$ cat src/rtl/seg7_scan_driver.sv
`default_nettype none
// ============================================================================
// Module   : seg7_scan_driver
// Brief    : Time-multiplexed common-anode 7-segment scan driver with
//            frame-aligned pattern snapshot, per-digit enable and blanking.
// Revision : 1.0 - initial release
// ============================================================================
module seg7_scan_driver #(
    parameter int NUM_DIGITS   = 8,
    parameter int PRESCALE     = 100000,
    parameter int BLANK_CYCLES = 2
) (
    input  logic                    clk,
    input  logic                    reset,
    input  logic [8*NUM_DIGITS-1:0] seg_in,
    input  logic [NUM_DIGITS-1:0]   digit_en,
    input  logic                    load,
    output logic                    load_ack,
    output logic [NUM_DIGITS-1:0]   anode_n,
    output logic [7:0]              seg_n,
    output logic [2:0]              digit_idx,
    output logic                    frame_done
);

    localparam int c_cnt_w = (PRESCALE > 1) ? $clog2(PRESCALE) : 1;
    localparam int c_idx_w = (NUM_DIGITS > 1) ? $clog2(NUM_DIGITS) : 1;

    localparam logic [c_cnt_w-1:0] c_cnt_last = c_cnt_w'(PRESCALE - 1);
    localparam logic [c_idx_w-1:0] c_idx_last = c_idx_w'(NUM_DIGITS - 1);
    localparam logic [c_cnt_w-1:0] c_blank    = c_cnt_w'(BLANK_CYCLES);

    localparam logic [0:0] c_st_idle    = 1'b0;
    localparam logic [0:0] c_st_pending = 1'b1;

    logic [c_cnt_w-1:0]             r_cnt;
    logic [c_idx_w-1:0]             r_idx;
    logic [NUM_DIGITS-1:0][7:0]     r_shadow_seg;
    logic [NUM_DIGITS-1:0]          r_shadow_en;
    logic [0:0]                     r_state;
    logic                           r_load_ack;
    logic [NUM_DIGITS-1:0]          r_anode_n;
    logic [7:0]                     r_seg_n;
    logic [2:0]                     r_digit_idx;
    logic                           r_frame_done;

    logic                           w_slot_end;
    logic                           w_wrap;
    logic                           w_capture;
    logic                           w_dark;
    logic [NUM_DIGITS-1:0]          w_sel;

    assign w_slot_end = (r_cnt == c_cnt_last);
    assign w_wrap     = w_slot_end && (r_idx == c_idx_last);
    // A request (new or already pending) is only honoured on the frame wrap,
    // so a frame is always drawn from a single snapshot.
    assign w_capture  = w_wrap && (load || (r_state == c_st_pending));
    assign w_dark     = (r_cnt < c_blank) || !r_shadow_en[r_idx];
    assign w_sel      = NUM_DIGITS'(1) << r_idx;

    always_ff @(posedge clk) begin
        if (reset) begin
            r_cnt        <= '0;
            r_idx        <= '0;
            r_shadow_seg <= '0;
            r_shadow_en  <= '0;
            r_state      <= c_st_idle;
            r_load_ack   <= 1'b0;
            r_anode_n    <= '1;
            r_seg_n      <= 8'hFF;
            r_digit_idx  <= 3'd0;
            r_frame_done <= 1'b0;
        end else begin
            if (w_slot_end) begin
                r_cnt <= '0;
                r_idx <= (r_idx == c_idx_last) ? '0 : r_idx + 1'b1;
            end else begin
                r_cnt <= r_cnt + 1'b1;
            end

            case (r_state)
                c_st_idle: begin
                    if (load && !w_wrap) begin
                        r_state <= c_st_pending;
                    end
                end
                c_st_pending: begin
                    if (w_wrap) begin
                        r_state <= c_st_idle;
                    end
                end
                default: r_state <= c_st_idle;
            endcase

            if (w_capture) begin
                r_shadow_seg <= seg_in;
                r_shadow_en  <= digit_en;
            end

            r_load_ack   <= w_capture;
            r_frame_done <= w_wrap;
            r_anode_n    <= w_dark ? '1 : ~w_sel;
            r_seg_n      <= ~r_shadow_seg[r_idx];
            r_digit_idx  <= 3'(r_idx);
        end
    end

    assign load_ack   = r_load_ack;
    assign anode_n    = r_anode_n;
    assign seg_n      = r_seg_n;
    assign digit_idx  = r_digit_idx;
    assign frame_done = r_frame_done;

endmodule
`default_nettype wire

$ cat config.mk
export PLATFORM = ihp-sg13g2
export DESIGN_NAME = seg7_scan_driver
export DESIGN_NICKNAME = d
export VERILOG_FILES = /design/src/rtl/seg7_scan_driver.sv
export SDC_FILE = /design/constraint.sdc
export NUM_CORES = 1
export LEC_CHECK = 0
export ABC_AREA = 1
export BUFFER_PORTS_ARGS = -buffer_cell sg13g2_buf_4
export CAP_MARGIN = 0
export CORE_UTILIZATION = 30
export DETAILED_ROUTE_END_ITERATION = 8
export HOLD_SLACK_MARGIN = 0.03
export MAX_ROUTING_LAYER = Metal4
export PLACE_DENSITY_LB_ADDON = 0.08
export SLEW_MARGIN = 25
export SYNTH_ARGS = -nofsm -noshare
export SYNTH_HDL_FRONTEND = slang
export SYNTH_SLANG_ARGS = --single-unit
$ cat constraint.sdc
create_clock -name clk -period 1.4 [get_ports clk]
set_input_delay 0.28 -clock clk [delete_from_list [all_inputs] [get_ports clk]]
set_output_delay 0.28 -clock clk [all_outputs]
set_load 0.02 [all_outputs]
### Word-level counts from Yosys, hierarchy flattened

Index checks and enable logic that the tools add are counted.

* register bits: 114
* input port bits: 75
* output and inout bits: 21

* order comparisons: 2
* bitwise logic cells: 3
* equal/unequal tests: 2
* add/sub/neg operators: 2
* reductions and logical operators: 9
* shift-type cells: 1
* muxes and demuxes: 8

Operators by type and width (number)
* $bmux 8 s3: 1
* $add 17x1->17 const B: 1
* $eq 17x17->1 const B: 1
* $lt 17x2->1 const B: 1
* $not 8->8: 2
* $mux 8: 1
* $shl 1x3->8 const A: 1
* $lt 3x4->1 const B: 1
* $reduce_or 2->1: 2
* $add 3x1->3 const B: 1
* $bmux 1 s3: 1
* $eq 3x3->1 const B: 1
* $logic_and 1x1->1: 3
* $mux 1: 3
* $mux 3: 1
* $logic_not 1->1: 2
* $logic_or 1x1->1: 2
* $pmux 1 s2: 1
* $not 1->1: 1

### Longest topological paths before layout

Gate-level depths: netlist of the first run.

* word-level depth: 6
* gate-level depth with buffers: 11
* mapped depth without buffers: 9

### Worst setup path before layout of the first run

Ideal clock, no wire load.

* kind: reg2reg
* start point: register r_cnt[1]
* end point: register r_cnt[16]
* arrival time: 1245 ps
* stages on the path, launching flop included: 10
* path buffers: 0
* path slack: 36 ps
* setup time: 119 ps
* cells stage by stage: dfrbpq_1 nand2_2 nor3_2 nand4_1 nor3_2 nand4_1 nor3_2 nand3_1 nand2_1 nor2b_2

* cells in the longest elaborated chain, start to end: 2
* elaborated cells on any way between the ends: 3

RTL lines
* start: declaration: RTL line 35 `logic [c_cnt_w-1:0] r_cnt;`
* start signal: assignment: RTL line 77 `r_cnt <= r_cnt + 1'b1;`
* branches (longest 2 deep; another with $add 17x1->17)

Parallel ways; which one is timed is not known.
A chain may end at the register's enable or synchronous reset.

### Worst setup path after layout of the first run

* start point: register r_cnt[10]
* end point: register r_shadow_seg[47] (netlist bit)

* cells in the longest elaborated chain, start to end: 3

RTL lines
* $eq 17x17->1: RTL line 52 `assign w_slot_end = (r_cnt == c_cnt_last);`
* $logic_and 1x1->1: RTL line 53 `assign w_wrap = w_slot_end && (r_idx == c_idx_last);`
* $logic_and 1x1->1: RTL line 56 `assign w_capture = w_wrap && (load || (r_state == c_st_pending));`
* end signal: assignment: RTL line 95 `r_shadow_seg <= seg_in;`
* end: declaration: RTL line 37 `logic [NUM_DIGITS-1:0][7:0] r_shadow_seg;`

Every way passes these cells.

==> results.py, run 1 <==
metrics = {
    "global_routing": {
        "grt_pass1_wl_um": 32700,
        "grt_pass1_vias": 4954,
        "grt_overflow": 0,
        "antenna_found_initial": 0,
        "grt_usage": 0.0912,
        "grt_max_degree": 17,
    },
    "sta": {
        "fin_ws_ns": -0.0597,
        "finalCritPeriodShare": 1.04,
        "rsz0062_at_grt": "yes",
        "finalClockSkew_ns": 0.00549,
        "setup_viol": 61,
        "slew_headroom": 0.909,
        "drv_fanout": 1,
        "maxSlewViolCount": 0,
        "final.setup.tns_ns": -2.16,
        "hold_violations": 0,
        "fmax_mhz": 685,
        "fin_crit_ns": 1.46,
        "worstMarginPinSlew_ns": 0.227,
    },
    "worst_setup_path": {
        "startpoint_type": "flop",
        "r2r_slack_ns": -0.06,
        "crit_type": "flop to flop",
        "critical_path.max_fanout": 8,
        "r2r_end": "r_shadow_seg[47]",
        "crit_buf_inv": 3,
        "cp_top_family": "simple AND/OR/NAND/NOR gates",
        "crit_slowest_cell": "nand4_1",
        "timing.rr.start": "r_cnt[10]",
        "cpPeakStageDelay_ns": 0.19,
        "cp-end-kind": "flop",
        "reg2reg_depth": 10,
        "crit_chain": "nand4_1, nor4_2, nand2_2, nor4_2, nand2_2, buf_8, buf_8, buf_4, o21ai_1, a21oi_1",
        "cp.required_ns": 1.65,
        "arrival_ns": 1.71,
    },
    "routing": {
        "vias": 4447,
        "drt-metal2-wl_um": 11200,
        "route.detailed.drc": 0,
        "routed_wl_um": 20800,
        "via_per_inst": 5.00,
        "route.metal4.wl_um": 101,
        "dr_wl_metal3_um": 9460,
        "ant_nets": 0,
        "dr.pass1.iters": 4,
        "wl_per_cell_um": 23.4,
        "drtIter0Drc": 173,
    },
    "die": {
        "start_util": 0.310,
        "taps": 0,
        "fp-row-count": 45,
        "ios": 96,
        "dieArea_um2": 44200,
        "die_height_um": 210,
        "coreArea_um2": 29700,
        "die_x_um": 210,
    },
    "worst_hold_path": {
        "min_from": "seg_in[19]",
        "hold_path_class": "input pin to flop",
        "holdPathEnd": "r_shadow_seg[19]",
        "min_path_cells": 3,
    },
    "cts": {
        "clk_latency_ns": 0.37,
        "numCtsBuffers": 49,
        "clk_pin_slew_worst_paths_ns": 0.02,
        "cts_buffer_depth": 3,
        "cts.htree.levels": 5,
        "cts-root-buf": "buf_8",
        "cts_tree": "done",
        "cts_sinks": 114,
        "ctsHoldBuffers": 0,
    },
    "run_status": {
        "status": "complete, but fails checks",
        "violations": "max-fanout violations, negative setup slack",
    },
    "flow_run": {
        "maxCapViolCount": 0,
    },
    "pwr": {
        "power.density_nw_per_um2": 666,
        "ir_drop_mv": 9.85,
        "power.leakage_uw": 1.07,
    },
    "layout": {
        "multi_input_area_um2": 2860,
        "nNetsFinal": 952,
        "fillerInstances": 1792,
        "drive_gt1_frac": 0.237,
        "diodes": 0,
        "final_cell_count_no_fill": 889,
        "area_delta_synth_final_pct": 52.1,
        "seq_area_um2": 5600,
    },
    "synthesis": {
        "synth_area_per_cell_um2": 16.6,
        "ys_warn_count": 1,
        "synth_seq_cells": 114,
        "synth_cell_types": 22,
        "yosysSeqAreaShare": 0.606,
        "syn_area_um2": 9210,
        "synthCells": 554,
    },
    "place": {
        "dp.cells": 816,
        "io_buffers": 95,
        "gp_congestion": 0.676,
        "hpwl_um": 16200,
    },
}
-- flip-flops by register name, indices dropped and copies added, names as in the netlist --
register	cells
anode_n	8
r_shadow_en	8
r_state	1
load_ack	1
digit_idx	3
r_idx	3
r_cnt	17
r_shadow_seg	64
seg_n	8
frame_done	1
-- worst max-delay path by stage --
stage                                  end  slack (ns)  cells after the start       from
after floorplan                  r_cnt[16]        0.04                      9   r_cnt[1]
after global placement    r_shadow_seg[48]       -0.03                     11   r_cnt[8]
after detailed placement  r_shadow_seg[47]       -0.09                     11   r_cnt[8]
after CTS                 r_shadow_seg[47]       -0.03                     10  r_cnt[10]
after global routing      r_shadow_seg[41]       -0.18                     11   r_cnt[8]
final                     r_shadow_seg[47]       -0.06                     10  r_cnt[10]
-- tightest hold or removal path, cell delays in order --
cell and delay, ns:
buf_4 0.06, o21ai_1 0.08, a21oi_1 0.03
-- cell usage after synthesis --
cell type | n | area, um^2
nor3_1 | 18 | 163
nand2b_1 | 1 | 9.07
nor2b_1 | 2 | 18.1
and2_1 | 1 | 9.07
nand3_1 | 20 | 181
nor3_2 | 3 | 49.0
dfrbpq_1 | 114 | 5580
buf_2 | 14 | 127
nor2_1 | 35 | 254
nand2_1 | 26 | 189
tiehi | 1 | 7.26
a22oi_1 | 28 | 304
a21oi_1 | 76 | 689
buf_1 | 21 | 152
nor2b_2 | 1 | 12.7
nand2_2 | 1 | 10.9
inv_1 | 99 | 539
o21ai_1 | 73 | 662
buf_4 | 1 | 14.5
nor4_1 | 4 | 43.5
nand4_1 | 7 | 76.2
a221oi_1 | 8 | 116
-- area by class of cell --
type	count	share of cell area
flip-flops and latches	114	0.399
inverters	99	0.0388
multi-input cells	304	0.204
clock inverters	14	0.00544
repair buffers	195	0.186
clock buffers	49	0.107
tie cells	114	0.0590
-- stage by stage --
step	util	total power [uW]	setup WS [ns]	area [um^2]	hold WS, ns
2_1_floorplan	-	4480	0.0360	10000	0.258
3_3_place_gp	0.404	4630	-0.0274	12000	0.275
3_5_place_dp	0.404	4630	-0.0920	12000	0.281
4_1_cts	0.468	9390	-0.0341	13900	0.0909
5_1_grt	0.471	9620	-0.177	14000	0.0905
6_report	0.471	9340	-0.0597	14000	0.110
-- where the power goes --
part / switching (uW) / internal (uW)
registers: 2.66 / 4360
logic: 120 / 122
clock network: 1320 / 3410
total: 1440 / 7890
-- logic make-up after synthesis --
| kind of cell | synth area share |
|---|---|
| buffers and inverters | 0.0904 |
| AOI/OAI and AO/OA | 0.192 |
| other | 0.000788 |
| and+or+nand+nor | 0.110 |
| DFF | 0.606 |
-- metal layers --
layer | vias to the layer above | global-route usage | share of wire
Metal3 | 22 | 0.109 | 0.46
Metal2 | 1912 | 0.159 | 0.54
Metal5 | - | - | 0
Metal1 | 2513 | - | -
Metal4 | 0 | 0 | 0.0049
-- placed cells by master (no fill, tap or decap), drive strengths merged --
cell type    n
nor2        35
and2         1
nand2b       1
nand3       20
nor4         4
tiehi      114
a21oi       76
nor3        21
a221oi       8
nand2       27
a22oi       28
buf        244
nand4        7
inv        113
o21ai       73
nor2b        3
dfrbpq     114
-- what timing repair did --
action | 4_1_cts | 5_1_grt
pin swaps | 5 | 9
endpoints found under the setup margin | 65 | 83
gates resized for setup | 21 | 23
setup buffers | 10 | 5
Note: power is estimated with default switching activity, not from simulation.
==> run 2: changes to the inputs <==
- BUFFER_PORTS_ARGS: -buffer_cell sg13g2_buf_4 -> -buffer_cell sg13g2_buf_2
==> run 2 against run 1 <==
Effect of this change:
- the run ends with max-fanout violations unresolved
- register-to-register slack gained 0.07 ns
- final area down 4.3%
- combinational power decreased by 16%
- critical path depth increased by 1
- global-route usage unchanged
- sequential cell count unchanged
- clock skew barely moved
- non-clock buffer count fell by 3
- first-iteration DRC count increased by 8.7%
- sequential share of layout area up 1.7 points
- highest routed layer unchanged
==> results.py, run 2 (synthesis gave the netlist of run 1 again) <==
metrics = {
    "run_status": {
        "status": "complete, but fails checks",
        "violations": "max-fanout violations",
    },
    "worst_setup_path": {
        "cp-end-kind": "flop",
        "critical_path.max_fanout": 7,
        "crit_type": "flop to flop",
        "r2r_end": "r_shadow_seg[32]",
        "reg2reg_depth": 11,
        "r2r_slack_ns": 0.009,
        "startpoint_type": "flop",
        "arrival_ns": 1.64,
        "endpoint": "r_shadow_seg[32]",
        "crit_start": "r_cnt[5]",
        "cp.required_ns": 1.65,
        "timing.rr.start": "r_cnt[5]",
    },
    "die": {
        "die_x_um": 210,
        "die_height_um": 210,
        "ios": 96,
        "start_util": 0.310,
        "dieArea_um2": 44200,
        "taps": 0,
        "coreArea_um2": 29700,
        "fp-row-count": 45,
    },
    "sta": {
        "finalClockSkew_ns": 0.00586,
        "setup_viol": 0,
        "drv_fanout": 1,
        "fin_ws_ns": 0.00892,
        "rsz0062_at_grt": "yes",
        "fin_crit_ns": 1.39,
        "finalCritPeriodShare": 0.994,
        "holdWs_ns": 0.102,
        "slew_headroom": 0.903,
        "fmax_mhz": 719,
        "maxSlewViolCount": 0,
        "worstMarginPinSlew_ns": 0.243,
        "hold_violations": 0,
    },
    "cts": {
        "cts_tree": "done",
        "cts_sinks": 114,
        "ctsHoldBuffers": 0,
        "clk_pin_slew_worst_paths_ns": 0.02,
        "cts-root-buf": "buf_8",
        "cts_buffer_depth": 3,
        "clk_latency_ns": 0.37,
        "numCtsBuffers": 49,
        "cts.htree.levels": 5,
    },
    "global_routing": {
        "top_usage_layer": "Metal2",
        "grt_usage": 0.0912,
        "antenna_found_initial": 0,
        "grt_use_metal4": 0.000500,
        "grt_overflow": 0,
        "grt_pass1_wl_um": 33000,
        "grt_pass1_vias": 4958,
        "metal3_usage": 0.109,
        "grt_use_metal2": 0.158,
        "grt_max_degree": 17,
    },
    "layout": {
        "final_cell_mix": "115 x buf_2, 114 x tiehi, 112 x dfrbpq_1",
        "largest_register_ffs": 64,
        "final_common_cell": "buf_2",
        "nNetsFinal": 949,
        "reg_top3": "r_shadow_seg x64, r_cnt x17",
        "final_cell_count_no_fill": 886,
        "top_register": "r_shadow_seg",
        "diodes": 0,
        "area_delta_synth_final_pct": 45.5,
        "drive_gt1_frac": 0.237,
        "stdcell_area_um2": 13400,
    },
    "routing": {
        "ant_nets": 0,
        "route.detailed.drc": 0,
        "wl_per_cell_um": 23.9,
        "routed_wl_um": 21200,
        "via_per_inst": 5.11,
        "dr.pass1.iters": 4,
        "vias": 4527,
        "drtIter0Drc": 188,
    },
    "place": {
        "dp.cells": 817,
        "dp_slack_ns": -0.0407,
        "gp_congestion": 0.670,
        "dpl_cell_area_um2": 11400,
        "io_buffers": 95,
        "hpwl_um": 16400,
    },
    "flow_run": {
        "maxCapViolCount": 0,
    },
    "pwr": {
        "ir_drop_mv": 7.13,
        "power.density_nw_per_um2": 694,
        "power.leakage_uw": 1.09,
    },
    "worst_hold_path": {
        "hold_path_class": "input pin to flop",
        "min_path_cells": 2,
    },
}
==> run 2: cell type report <==
class | count | area, um^2
Tie cell | 114 | 827
Sequential cell | 114 | 5590
Clock buffer | 49 | 1500
Clock inverter | 14 | 76.2
Inverter | 99 | 546
Fill cell | 1872 | 16300
Timing Repair Buffer | 192 | 2010
Multi-Input combinational cell | 304 | 2850
==> run 2: per-layer routing <==
metal   wire length (um)  vias to the layer above
Metal5                 0                        -
Metal4               224                        0
Metal3              9750                       36
Metal2             11200                     1991
Metal1                 -                     2500
==> run 2: critical path, cell delays in order (launching register included) <==
cell	delay, ns
dfrbpq_1	0.17
inv_1	0.05
nand3_1	0.12
nor4_2	0.15
nand2_2	0.08
nor4_2	0.11
nand2_1	0.10
buf_8	0.12
buf_8	0.09
buf_2	0.09
o21ai_1	0.13
a21oi_1	0.06
==> run 2: how the worst min path moves through the flow <==
stage,startpoint,to,slack (ns)
floorplan,r_cnt[0],r_cnt[0],0.26
global placement,r_shadow_seg[28],r_shadow_seg[28],0.28
detailed placement,r_shadow_seg[58],r_shadow_seg[58],0.28
CTS,reset,r_cnt[4],0.08
global route,reset,r_cnt[4],0.09
finish,reset,r_cnt[4],0.10
==> run 2: power breakdown <==
group | internal [uW] | total, uW | switching, uW
registers | 4360 | 4360 | 2.34
clock network | 3410 | 4740 | 1330
logic | 82.4 | 204 | 121
total | 7850 | 9310 | 1460
==> run 2: metrics by stage <==
stage	total power (uW)	util	setup TNS, ns
floorplan	4480	-	0
global placement	4590	0.385	-0.865
detailed placement	4590	0.385	-0.326
CTS	9370	0.439	0
global route	9590	0.451	-3.54
finish	9310	0.451	0
==> run 2: repair_timing <==
| item | CTS | global route |
|---|---|---|
| gates resized for setup | 4 | 46 |
| pin swaps | 0 | 12 |
| setup buffers | 0 | 6 |
| hold endpoints to repair | 0 | 0 |
| endpoints found under the setup margin | 44 | 81 |
| cloned | 0 | 0 |
